[config.mk]
export PLATFORM = ihp-sg13g2
export DESIGN_NAME = ornek1
export DESIGN_NICKNAME = d
export VERILOG_FILES = /design/src/rtl/ornek1_pkg.sv /design/src/rtl/ornek1_window_sum.sv /design/src/rtl/ornek1.sv
export SDC_FILE = /design/constraint.sdc
export NUM_CORES = 1
export LEC_CHECK = 0
export ABC_AREA = 1
export BUFFER_PORTS_ARGS = -buffer_cell sg13g2_buf_2
export CORE_MARGIN = 22
export CORE_UTILIZATION = 62
export DETAILED_ROUTE_END_ITERATION = 7
export PLACE_DENSITY = 0.86
export SLEW_MARGIN = 20
export SYNTH_ARGS = -nofsm -noshare
export SYNTH_HDL_FRONTEND = slang
export SYNTH_SLANG_ARGS = --single-unit
[constraint.sdc]
create_clock -name clk -period 4.58 [get_ports clk]
set_clock_uncertainty 0.1 [all_clocks]
set_input_delay 1.145 -clock clk [delete_from_list [all_inputs] [get_ports clk]]
set_output_delay 1.145 -clock clk [all_outputs]
set_load 0.005 [all_outputs]
[src/rtl/ornek1_pkg.sv]
// Shared widths and types for the ornek1 sliding-window adder.
package ornek1_pkg;

  localparam int DATA_W     = 8;
  localparam int SUM_W      = 10;
  localparam int MAX_WINDOW = 4;
  localparam int FILL_W     = 3;

  typedef logic [DATA_W-1:0] data_t;
  typedef logic [SUM_W-1:0]  sum_t;
  typedef logic [FILL_W-1:0] fill_t;

  function automatic sum_t zext_sample(input data_t d);
    return {{(SUM_W-DATA_W){1'b0}}, d};
  endfunction

endpackage

[src/rtl/ornek1_window_sum.sv]
// Sample history, fill counter and next-sum adder for ornek1.
// Outputs are the values the window takes if the current sample is accepted.
import ornek1_pkg::*;

module ornek1_window_sum #(
  parameter int WINDOW = 3
) (
  input  logic  clk,
  input  logic  rst,
  input  logic  accept_i,
  input  data_t sample_i,
  output sum_t  sum_next_o,
  output logic  full_next_o
);

  // Only the WINDOW-1 most recent samples are kept; the incoming one completes the window.
  localparam int    HIST_N = MAX_WINDOW - 1;
  localparam fill_t WIN_C  = fill_t'(WINDOW);

  data_t hist_q [HIST_N] = '{default: 8'h00};
  data_t hist_d [HIST_N];
  fill_t fill_q = 3'd0;
  fill_t fill_d;
  sum_t  sum_next_s;

  always_comb begin
    hist_d     = hist_q;
    fill_d     = fill_q;
    sum_next_s = zext_sample(sample_i);
    for (int i = 0; i < HIST_N; i++) begin
      if (i < WINDOW - 1) begin
        sum_next_s = sum_next_s + zext_sample(hist_q[i]);
      end else begin
        sum_next_s = sum_next_s;
      end
    end
    if (accept_i) begin
      hist_d[0] = (WINDOW > 1) ? sample_i : 8'h00;
      for (int i = 1; i < HIST_N; i++) begin
        hist_d[i] = (i < WINDOW - 1) ? hist_q[i-1] : 8'h00;
      end
      fill_d = (fill_q == WIN_C) ? fill_q : fill_q + 3'd1;
    end else begin
      hist_d = hist_q;
      fill_d = fill_q;
    end
  end

  always_ff @(posedge clk or posedge rst) begin
    if (rst) begin
      hist_q <= '{default: 8'h00};
      fill_q <= 3'd0;
    end else begin
      hist_q <= hist_d;
      fill_q <= fill_d;
    end
  end

  assign sum_next_o  = sum_next_s;
  assign full_next_o = (fill_d == WIN_C);

endmodule

[src/rtl/ornek1.sv]
// Streaming sliding-window adder: registered sum of the last WINDOW samples and a threshold flag.
// Define ORNEK1_STICKY_READY_EN to make ready_o latch high until reset.
import ornek1_pkg::*;

module ornek1 #(
  parameter int THRESHOLD = 60,
  parameter int WINDOW    = 3
) (
  input  logic              clk,
  input  logic              rst,
  input  logic              valid_i,
  input  logic [DATA_W-1:0] datain_i,
  output logic              ready_o,
  output logic [SUM_W-1:0]  dataout_o
);

  localparam sum_t THRESH_C = sum_t'(THRESHOLD);

  sum_t sum_next_s;
  logic full_next_s;
  logic hit_s;
  sum_t dataout_q = 10'd0;
  sum_t dataout_d;
  logic ready_q = 1'b0;
  logic ready_d;

  ornek1_window_sum #(
    .WINDOW(WINDOW)
  ) u_window_sum (
    .clk        (clk),
    .rst        (rst),
    .accept_i   (valid_i),
    .sample_i   (datain_i),
    .sum_next_o (sum_next_s),
    .full_next_o(full_next_s)
  );

  always_comb begin
    dataout_d = dataout_q;
    ready_d   = ready_q;
    hit_s     = full_next_s && (sum_next_s >= THRESH_C);
    if (valid_i) begin
      dataout_d = sum_next_s;
`ifdef ORNEK1_STICKY_READY_EN
      ready_d   = ready_q | hit_s;
`else
      ready_d   = hit_s;
`endif
    end else begin
      dataout_d = dataout_q;
      ready_d   = ready_q;
    end
  end

  always_ff @(posedge clk or posedge rst) begin
    if (rst) begin
      dataout_q <= 10'd0;
      ready_q   <= 1'b0;
    end else begin
      dataout_q <= dataout_d;
      ready_q   <= ready_d;
    end
  end

  assign dataout_o = dataout_q;
  assign ready_o   = ready_q;

endmodule

# [Yosys cells after proc, flatten, opt, wreduce, memory -nomap -nowiden]
# Cells that the tools add are included.
[op_classes] n_reduce_logical=1 n_lt_le_gt_ge=1 n_eq_ne=2 add_sub_neg=3 mux=2
[ops] cell="$add A10 B8 Y10" n=1
[ops] cell="$ge A10 B6 Y1 const B" n=1
[ops] cell="$add A8 B8 Y9" n=1
[ops] cell="$eq A3 B2 Y1 const B" n=2
[ops] cell="$mux W3" n=2
[ops] cell="$add A3 B1 Y3 const B" n=1
[ops] cell="$logic_and A1 B1 Y1" n=1
[word_totals] out_inout_bits=11 register_bits=30 in_bits=11 wordCells=14

# [Depth between registers and ports, before layout]
# Gate-level depths: netlist (run 1).
[logic_depth] depth_word=5 depth_mapped=22 depth_no_buf=22

# [By module]
# A second synthesis (run 1) with hierarchy kept.
[hier_totals] cells_unflattened=203 area_unflattened_um2=3133.5
[modules_own_cells] module="ornek1_window_sum" seq_area_each_um2=930.8 area_per_inst_um2=2200.9 cells_per_inst=159 instances=1
[modules_own_cells] module="ornek1" seq_area_each_um2=538.9 area_per_inst_um2=932.6 cells_per_inst=44 instances=1

# [Worst setup path after synthesis (run 1)]
# OpenSTA, ideal clock, no wires.
[synth_path] path_kind="input to register" from="input port datain_i[0]" to="register ready_q, in the netlist ready_o" setup_time_ns=0.118 path_buffers=0 stages=19 required_time_ns=4.362 path_slack_ns=2.023 arrival_ns=2.338 path_cell_list="nand2_2 o21ai_1 nand2_2 nand2_2 nand2_2 nand2_2 nand2_2 nand2_1 xnor2_1 nand2_2 nand2_2 nand2_1 nand2_1 nand2_2 a21oi_1 nor2b_1 nand2_1 nand2_1 nand2_2"
[synth_via] elab_chain_cells=4
[synth_rtl] element="start: declaration" line_no="ornek1.sv:12" text="input logic [DATA_W-1:0] datain_i,"
[synth_rtl] element="$add A8 B8 Y9" line_no="ornek1_window_sum.sv:32" text="sum_next_s = sum_next_s + zext_sample(hist_q[i]);"
[synth_rtl] element="$add A10 B8 Y10" line_no="ornek1_window_sum.sv:32"
[synth_rtl] element="$ge A10 B6 Y1" line_no="ornek1.sv:41" text="hit_s = full_next_s && (sum_next_s >= THRESH_C);"
[synth_rtl] element="$logic_and A1 B1 Y1" line_no="ornek1.sv:41"
[synth_rtl] element="end signal: assignment" line_no="ornek1.sv:61" text="ready_q <= ready_d;"
[synth_rtl] element="end: declaration" line_no="ornek1.sv:24" text="logic ready_q = 1'b0;"
# Every way passes these cells.
# A chain may end at the register's enable or synchronous reset.

# [Worst setup path after layout (run 1)]
# Ends and elaborated chain as after synthesis.

==> results of run 1 <==
-- cells in the mapped netlist (all sizes together) --
cell type	n	area, sq um
nand2b	1	9.07
nand2	62	523
xnor2	7	102
mux2	14	254
nor3	3	27.2
dfrbpq	30	1470
a21oi	10	90.7
nand3b	1	12.7
o21ai	9	81.6
xor2	11	160
nor2	9	65.3
buf	4	29.0
nor2b	5	45.4
a21o	1	12.7
nand3	16	145
inv	20	109
-- where the power goes --
group,internal [mW],switching [mW]
registers,0.413,0.0204
logic,0.0875,0.0974
clock network,0.0730,0.0628
total,0.573,0.181
-- registers in the layout (all words and copies together) (netlist names) --
signal / cells
ready_o: 1
u_window_sum.fill_q: 3
dataout_o: 10
u_window_sum.hist_q: 16
-- tightest hold or removal path: stages (launching register included) --
cell and delay (ns):
dfrbpq_1 0.18, nor2_1 0.06, a21oi_1 0.03
-- cells by family after synthesis --
family,after synthesis,share of synthesized area
flip-flops,30,0.469
XOR/XNOR,18,0.0833
AND/OR/NAND/NOR,97,0.264
multiplexers,14,0.0810
buffers and inverters,24,0.0440
AO/OA/AOI/OAI,20,0.0590
-- metal layers --
metal / wire, um / global-route usage
Metal3: 1930 / 0.0789
Metal2: 2900 / 0.166
Metal4: 84 / 0
Metal5: 0 / 0
-- area by class of cell --
type | count | area (sq um)
inverter | 20 | 109
clock buffer | 9 | 131
fill | 211 | 1300
sequential | 30 | 1470
clock inverter | 2 | 10.9
timing repair buffer | 30 | 256
multi-input combinational | 149 | 1530
-- per-stage QoR --
step / cells / power (mW)
final: 240 / 0.754
after detailed placement: 229 / 0.623
after global routing: 240 / 0.797
after CTS: 240 / 0.759
after global placement: 229 / 0.615
after floorplan: 203 / 0.562
-- worst max path at each step --
stage / from / end / slack (ns) / cells past startpoint
after global routing: datain_i[0] / ready_o / 1.75 / 21
final: datain_i[0] / ready_o / 1.95 / 21
after floorplan: datain_i[0] / ready_o / 2.02 / 19
after detailed placement: datain_i[0] / ready_o / 1.72 / 21
after CTS: datain_i[0] / ready_o / 1.95 / 21
after global placement: datain_i[0] / ready_o / 1.81 / 21
==> results_dict.tcl, run 1 <==
set metrics [dict create \
    yosysWarnings 1 \
    setup_tns_ns 0 \
    power.leakage_nw 105 \
    worst_pin_slew_ns 0.228 \
    worst-r2r-cell-count 20 \
    path_clk_slew_ns 0.04 \
    fin_hold_ws_ns 0.196 \
    grt_setup_unrepaired "false" \
    path_cells "buf_2, nand2_2, o21ai_1, nand2_2, nand2_2, nand2_2, nand2_2, nand2_2, nand2_2, nand2_2, nand3_1, nand2_1, xnor2_1, nand2_2, nand2_2, nand2_2, nand2_2, nor2b_1, nand2_1, nand2_1, nand2_2" \
    cts_setup_buffers 0 \
    dpl_cell_area_sq_um 3360 \
    layout-drive-gt1-share 0.208 \
    slew_headroom 0.909 \
    min_from "dataout_o[1]" \
    drv_fanout 0 \
    routed_wl_um 4910 \
    numClockSinks 30 \
    syn-num-nets 214 \
    nets 251 \
    io_pins 22 \
    rrSetupSlack_ns 2.71 \
    syn_avg_cell_area_sq_um 15.4 \
    dr.pass1.iters 4 \
    hold_viol_final 0 \
    cts.path.max_buffers 2 \
    r2r_end "ready_o" \
    antenna_found_initial 0 \
    htree_levels 3 \
    routed-via-count 1390 \
    routed_via_density 5.79 \
    cts_tree "done" \
    r2r_start "u_window_sum.hist_q[16]" \
    fin_crit_sh 0.575 \
    critPathArrivalTime_ns 2.64 \
    start_util 0.653 \
    drtIter0Drc 124 \
    ant_nets 0 \
    final_area_sq_um 3500 \
    layout_min_cycle_time_ns 2.63 \
    slew_violations 0 \
    cts_buffers 9 \
    hp-class "reg -> reg" \
    hpwlAfterDp_um 3850 \
    drv_cap 0 \
    crit_slowest_cell "o21ai_1" \
    grt_pass1_wl_um 8220 \
    tap_cells 0 \
    antennaDiodeCount 0 \
    io_buffers 21 \
    core_sq_um 4800 \
    grt_max_degree 9 \
    max_freq_mhz 380 \
    worstPathRequired_ns 4.59 \
    cts_resized 0 \
    cp_top_family "simple AND/OR/NAND/NOR gates" \
    dieArea_sq_um 13300 \
    track_usage 0.0583 \
    synth-seq-cells 30 \
    status "finished clean" \
    whs_path_depth 2 \
    route.detailed.drc 0 \
    syn_area_sq_um 3140 \
    grt-ovfl-total 0 \
    ys_types 17 \
    critPathBufInv 1 \
    fin_util 0.730 \
    min_to "dataout_o[1]" \
    p_per_area_nw_per_um2 215 \
    dp_slack_ns 1.72 \
    finalSetupViolCount 0 \
    syn-instance-count 203 \
    place.gp.congestion 0.471 \
    wire_per_inst_um 20.5 \
    layout_common_cells "nand2_1 (42), dfrbpq_1 (30), inv_1 (22), buf_2 (21), nand2_2 (20)" \
    worstSetupPathType "in -> reg" \
    fp.dieH_um 115 \
    mostFrequentLayoutCell "nand2_1" \
    cp_slowest_stage_delay_ns 0.18 \
    area_growth_pct 11.7 \
    setup_ws_ns 1.95 \
    end_kind "register" \
    root_buffer "buf_4" \
    die_x_um 115 \
    seq_area_frac_synth 0.469 \
    hold_buffers 0 \
    grt_pass1_vias 1412 \
    cp_max_fo 4 \
    peakVddDrop_mv 2.03 \
    rows 18 \
    worstSkewPairLatency_ns 0.22 \
    critPathLaunchType "input port" \
    cpMostUsedCell "nand2_2" \
]
Power figures use the tool's default switching activity.
==> run 2, diff against run 1 <==
- ABC_AREA: 1 -> 0
- CORE_UTILIZATION: 62 -> 54
- PLACE_DENSITY: 0.86 -> 0.78
- clock period: 4.58 -> 2.2 ns (I/O delays scaled with it)
==> run 2 against run 1 <==
- routed wire length increased by 31%
- global-route usage decreased by 0.080 points
- sequential power increased by 120%
- highest routed layer is now Metal5
- non-clock buffer count increased by 51
- die area increased by 22%
- combinational power increased to 3.0 times the previous value
- clock power increased by 100%
- cell area increased by 29%
- setup slack got worse by 1.9 ns
- clock-buffer cell count unchanged
- largest cell class unchanged
- critical endpoint is now dataout_o[7]
==> results_dict.tcl, run 2 <==
set metrics [dict create \
    status "finished clean" \
    ant_nets 0 \
    numClockSinks 30 \
    final_area_sq_um 4520 \
    critPathLaunchType "input port" \
    dpl_cell_area_sq_um 4200 \
    fp.dieH_um 127 \
    fin_crit_sh 0.992 \
    rows 21 \
    cts.path.max_buffers 2 \
    cp_slowest_stage_delay_ns 0.27 \
    cts_buffers 9 \
    syn-num-nets 249 \
    drv_cap 0 \
    io_buffers 21 \
    place.gp.congestion 0.471 \
    io_pins 22 \
    antennaDiodeCount 0 \
    power.leakage_nw 156 \
    critPathArrivalTime_ns 2.18 \
    layout_min_cycle_time_ns 2.18 \
    fin_cells 319 \
    worstSkewPairLatency_ns 0.22 \
    syn-instance-count 238 \
    antenna_found_initial 0 \
    slew_violations 0 \
    synthFlopType "dfrbpq_1" \
    peakVddDrop_mv 3.36 \
    wire_per_inst_um 20.2 \
    area_growth_pct 20.6 \
    drtIter0Drc 95 \
    netlist_top_cells_count "dfrbpq_1 (30), o21ai_1 (24), nor2_1 (20)" \
    core_sq_um 6590 \
    max_freq_mhz 458 \
    track_usage 0.0575 \
    cts_tree "done" \
    crit_slowest_cell "nor4_2" \
    tap_cells 0 \
    gr-usage-metal3 0.0871 \
    finalSetupViolCount 0 \
    end_kind "register" \
    start_util 0.568 \
    synth_most_common_cell "dfrbpq_1" \
    slew_headroom 0.881 \
    metal4_usage 0 \
    path_clk_slew_ns 0.04 \
    worstPathRequired_ns 2.20 \
    fin_util 0.685 \
    routed_wl_um 6460 \
    placedCellCount 301 \
    hp-class "reg -> reg" \
    synthTopCellsByArea "dfrbpq_1 (39%), mux2_1 (8.2%), xnor2_1 (7.4%)" \
    whs_path_depth 2 \
    htree_levels 3 \
    grt_max_degree 9 \
    layout-drive-gt1-share 0.166 \
    critPathBufInv 4 \
    syn_area_sq_um 3740 \
    routed_via_density 5.98 \
    route.detailed.drc 0 \
    seq_area_frac_synth 0.393 \
    hpwlAfterDp_um 4860 \
    yosysWarnings 1 \
    nets 330 \
    top_register "u_window_sum.hist_q" \
    ys_types 32 \
    synth.top_cell.area_share 0.393 \
    dr.pass1.iters 4 \
    synth-seq-cells 30 \
    grt_pass1_wl_um 10500 \
    worst_pin_slew_ns 0.298 \
    worstSetupPathType "in -> reg" \
    cp.depth 14 \
    p_per_area_nw_per_um2 390 \
    layout_common_cells "buf_1 (50), dfrbpq_1 (30), buf_2 (25), o21ai_1 (24)" \
    largest_reg_flops 16 \
    synth.largest_area_cell "dfrbpq_1" \
    routed-via-count 1909 \
    worst-r2r-cell-count 13 \
    grt-ovfl-total 0 \
    root_buffer "buf_4" \
    cp_top_family "simple AND/OR/NAND/NOR gates" \
    fin_hold_ws_ns 0.189 \
    fillerInstances 332 \
    die_x_um 127 \
    path_cells "buf_2, a22oi_1, buf_8, buf_8, o21ai_1, a21oi_2, o21ai_1, buf_1, nor2_2, nor4_2, nand3_1, nand4_1, xnor2_1, mux2_1" \
    cp_max_fo 7 \
    hold_viol_final 0 \
    setup_tns_ns 0 \
    mostFrequentLayoutCell "buf_1" \
    grt_pass1_vias 1866 \
    dieArea_sq_um 16200 \
    syn_avg_cell_area_sq_um 15.7 \
    use_metal2 0.151 \
    hold_buffers 0 \
    top_usage_layer "Metal2" \
    drv_fanout 0 \
]
[run 2: through the flow]
| step | total power [mW] | worst slack (ns) |
|---|---|---|
| after global routing | 1.87 | -0.0740 |
| after floorplan | 1.28 | 0.0286 |
| after CTS | 1.75 | 0.0158 |
| after detailed placement | 1.47 | -0.211 |
| final | 1.76 | 0.0181 |
| after global placement | 1.45 | -0.139 |
[run 2: worst register-to-register path, delay by kind of cell (launching register included)]
family	cells	stage delay [ns]
flip-flops	1	0.27
buffers and inverters	3	0.30
AO/OA/AOI/OAI	4	0.51
multiplexers	1	0.11
XOR/XNOR	1	0.11
AND/OR/NAND/NOR	4	0.56
[run 2: area by class of cell]
type / count / area, sq um / area share
Timing Repair Buffer: 81 / 753 / 0.167
Clock buffer: 9 / 131 / 0.0289
Sequential cell: 30 / 1470 / 0.325
Clock inverter: 2 / 10.9 / 0.00241
Multi-Input combinational cell: 188 / 2100 / 0.466
Inverter: 9 / 49.0 / 0.0108
[run 2: layer usage]
| layer | wire length [um] | vias to the layer above |
|---|---|---|
| Metal5 | 27 | - |
| Metal3 | 2790 | 24 |
| Metal2 | 3500 | 859 |
| Metal1 | - | 1022 |
| Metal4 | 139 | 4 |
[run 2: path summary, 6_finish.rpt]
path | startpoint | endpoint | slack, ns
min in group asynchronous | rst | dataout_o[5] | 0.51
max in group asynchronous | rst | u_window_sum.hist_q[20] | 1.03
hold reg to reg | u_window_sum.fill_q[2] | u_window_sum.fill_q[2] | 0.19
setup reg to reg | u_window_sum.hist_q[17] | dataout_o[7] | 0.13
hold / removal | u_window_sum.fill_q[2] | u_window_sum.fill_q[2] | 0.19
setup / recovery | datain_i[0] | dataout_o[7] | 0.02
[run 2: what timing repair did]
action,in CTS,in global routing
resized for setup,0,11
setup endpoints to repair,0,5
setup buffers,0,7
[run 2: report_power, final]
| group | switching, mW | internal, mW | total [mW] |
|---|---|---|---|
| clock | 0.125 | 0.152 | 0.276 |
| combinational | 0.260 | 0.294 | 0.554 |
| sequential | 0.0557 | 0.876 | 0.932 |
| total | 0.440 | 1.32 | 1.76 |
[run 2: cells by family after synthesis]
family	synth area share
xor gates and xnor gates	0.0931
buffers and inverters	0.0519
muxes	0.0984
DFF	0.393
AOI/OAI and AO/OA	0.131
and+or+nand+nor	0.233
==> run 3, diff against run 2 <==
- CORE_UTILIZATION: 54 -> 30
- PLACE_DENSITY: 0.78 -> unset
- RECOVER_POWER: unset -> 25
==> run 3 against run 2 <==
- sequential power about the same
- cell area decreased by 0.52%
- clock power barely moved
- first-iteration DRC count down 7.4%
- register-to-register slack improved by 0.06 ns
- combinational power hardly changed
- setup slack gained 0.046 ns
- maximum frequency up 2.1%
- hold slack improved by 0.00093 ns
- clock-buffer cell count unchanged
==> results_dict.tcl, run 3 (synthesis gave the netlist of run 2 again) <==
set metrics [dict create \
    setup_ws_ns 0.0638 \
    dp_slack_ns -0.224 \
    cts_buffers 9 \
    tap_cells 0 \
    finalSetupViolCount 0 \
    routed-via-count 1823 \
    placedCellCount 307 \
    numClockSinks 30 \
    wire_per_inst_um 19.9 \
    worstSkewPairLatency_ns 0.22 \
    worst-r2r-cell-count 12 \
    drtIter0Drc 88 \
    rows 29 \
    critPathBufInv 3 \
    max_freq_mhz 468 \
    grt_max_degree 9 \
    routed_via_density 5.64 \
    dr_wl_metal3_um 2820 \
    core_sq_um 12200 \
    track_usage 0.0367 \
    slew_headroom 0.905 \
    cts.path.max_buffers 2 \
    critPathArrivalTime_ns 2.14 \
    metal2_length_um 3500 \
    multi_input_area_sq_um 2140 \
    worst_pin_slew_ns 0.238 \
    path_clk_slew_ns 0.03 \
    dr.pass1.iters 4 \
    status "finished clean" \
    top_register "u_window_sum.hist_q" \
    cts_tree "done" \
    power.leakage_nw 501 \
    grt_pass1_vias 1864 \
    crit_slowest_cell "nand4_1" \
    io_pins 22 \
    end_kind "register" \
    layout-drive-gt1-share 0.164 \
    p_per_area_nw_per_um2 393 \
    peakVddDrop_mv 3.79 \
    ant_nets 0 \
    worstSetupPathType "in -> reg" \
    mostFrequentLayoutCell "buf_1" \
    hold_viol_final 0 \
    dr_wl_metal4_um 110 \
    drv_fanout 0 \
    fp.dieH_um 156 \
    slew_violations 0 \
    seqCellArea_sq_um 1470 \
    cp.depth 13 \
    root_buffer "buf_4" \
    whs_path_depth 2 \
    io_buffers 21 \
    worstPathRequired_ns 2.20 \
    r2r_start "u_window_sum.hist_q[17]" \
    fillerInstances 810 \
    routed_wl_um 6430 \
    cp_top_family "compound AO/OA/AOI/OAI gates" \
    cp_max_fo 6 \
    largest_reg_flops 16 \
    grt_pass1_wl_um 10200 \
    hp-class "reg -> reg" \
    place.gp.congestion 0.474 \
    antennaDiodeCount 0 \
    die_x_um 156 \
    layout_common_cells "buf_1 (57), dfrbpq_1 (30), buf_2 (26), o21ai_1 (24), nor2_1 (20)" \
    htree_levels 3 \
    cp_slowest_stage_delay_ns 0.22 \
    nets 334 \
    area_growth_pct 20.0 \
    min_from "u_window_sum.fill_q[2]" \
    hpwlAfterDp_um 4930 \
    critPathLaunchType "input port" \
    drv_cap 0 \
    antenna_found_initial 0 \
    crit_start "datain_i[0]" \
    route.detailed.drc 0 \
    dieArea_sq_um 24200 \
    fin_crit_sh 0.971 \
    path_cells "buf_2, a22oi_1, buf_1, nor4_1, nor4_2, o21ai_1, a21oi_1, nor4_2, buf_2, o21ai_1, nand4_1, xnor2_1, mux2_1" \
    start_util 0.307 \
    layout_min_cycle_time_ns 2.14 \
    fin_cells 323 \
    grt-ovfl-total 0 \
]
==> run 3: worst paths after layout <==
check	endpoint	slack [ns]
max	dataout_o[7]	0.06
min	u_window_sum.fill_q[2]	0.19
max reg2reg	dataout_o[7]	0.19
min reg2reg	u_window_sum.fill_q[2]	0.19
max in group asynchronous	u_window_sum.hist_q[11]	0.94
min in group asynchronous	ready_o	0.51
==> run 3: repair_timing <==
action	in CTS	in global routing
endpoints found under the setup margin	0	5
resized for setup	0	9
hold buffers	0	0
setup buffers	0	5
==> run 3: area by class of cell <==
type,count,area share
clock inverters,2,0.00242
inverters,9,0.0109
repair buffers,85,0.155
multi-input cells,188,0.475
flip-flops and latches,30,0.327
clock buffers,9,0.0291
==> run 3: through the flow <==
step | hold WS (ns) | setup TNS (ns) | area (sq um) | utilization | total power [mW]
finish | 0.189 | 0 | 4490 | 0.368 | 1.76
global route | 0.217 | -0.0483 | 4490 | 0.368 | 1.88
CTS | 0.193 | 0 | 4390 | 0.359 | 1.76
detailed placement | 0.181 | -1.11 | 4240 | 0.348 | 1.48
global placement | 0.168 | -0.754 | 4240 | 0.348 | 1.47
floorplan | 0.159 | 0 | 3740 | - | 1.28
==> run 3: worst min-delay path, stage by stage, from the launching register on <==
cell and delay (ns):
dfrbpq_1 0.18, inv_1 0.04, a21oi_1 0.03
==> run 3: where the power goes <==
| group | internal (mW) | total [mW] | switching (mW) |
|---|---|---|---|
| clock network | 0.152 | 0.279 | 0.127 |
| logic | 0.295 | 0.555 | 0.260 |
| registers | 0.876 | 0.931 | 0.0550 |
| total | 1.32 | 1.76 | 0.442 |
==> run 3: per-layer routing <==
metal | track usage | part of all wire
Metal2 | 0.0920 | 0.54
Metal3 | 0.0588 | 0.44
Metal5 | 0 | 0
Metal4 | 0 | 0.017
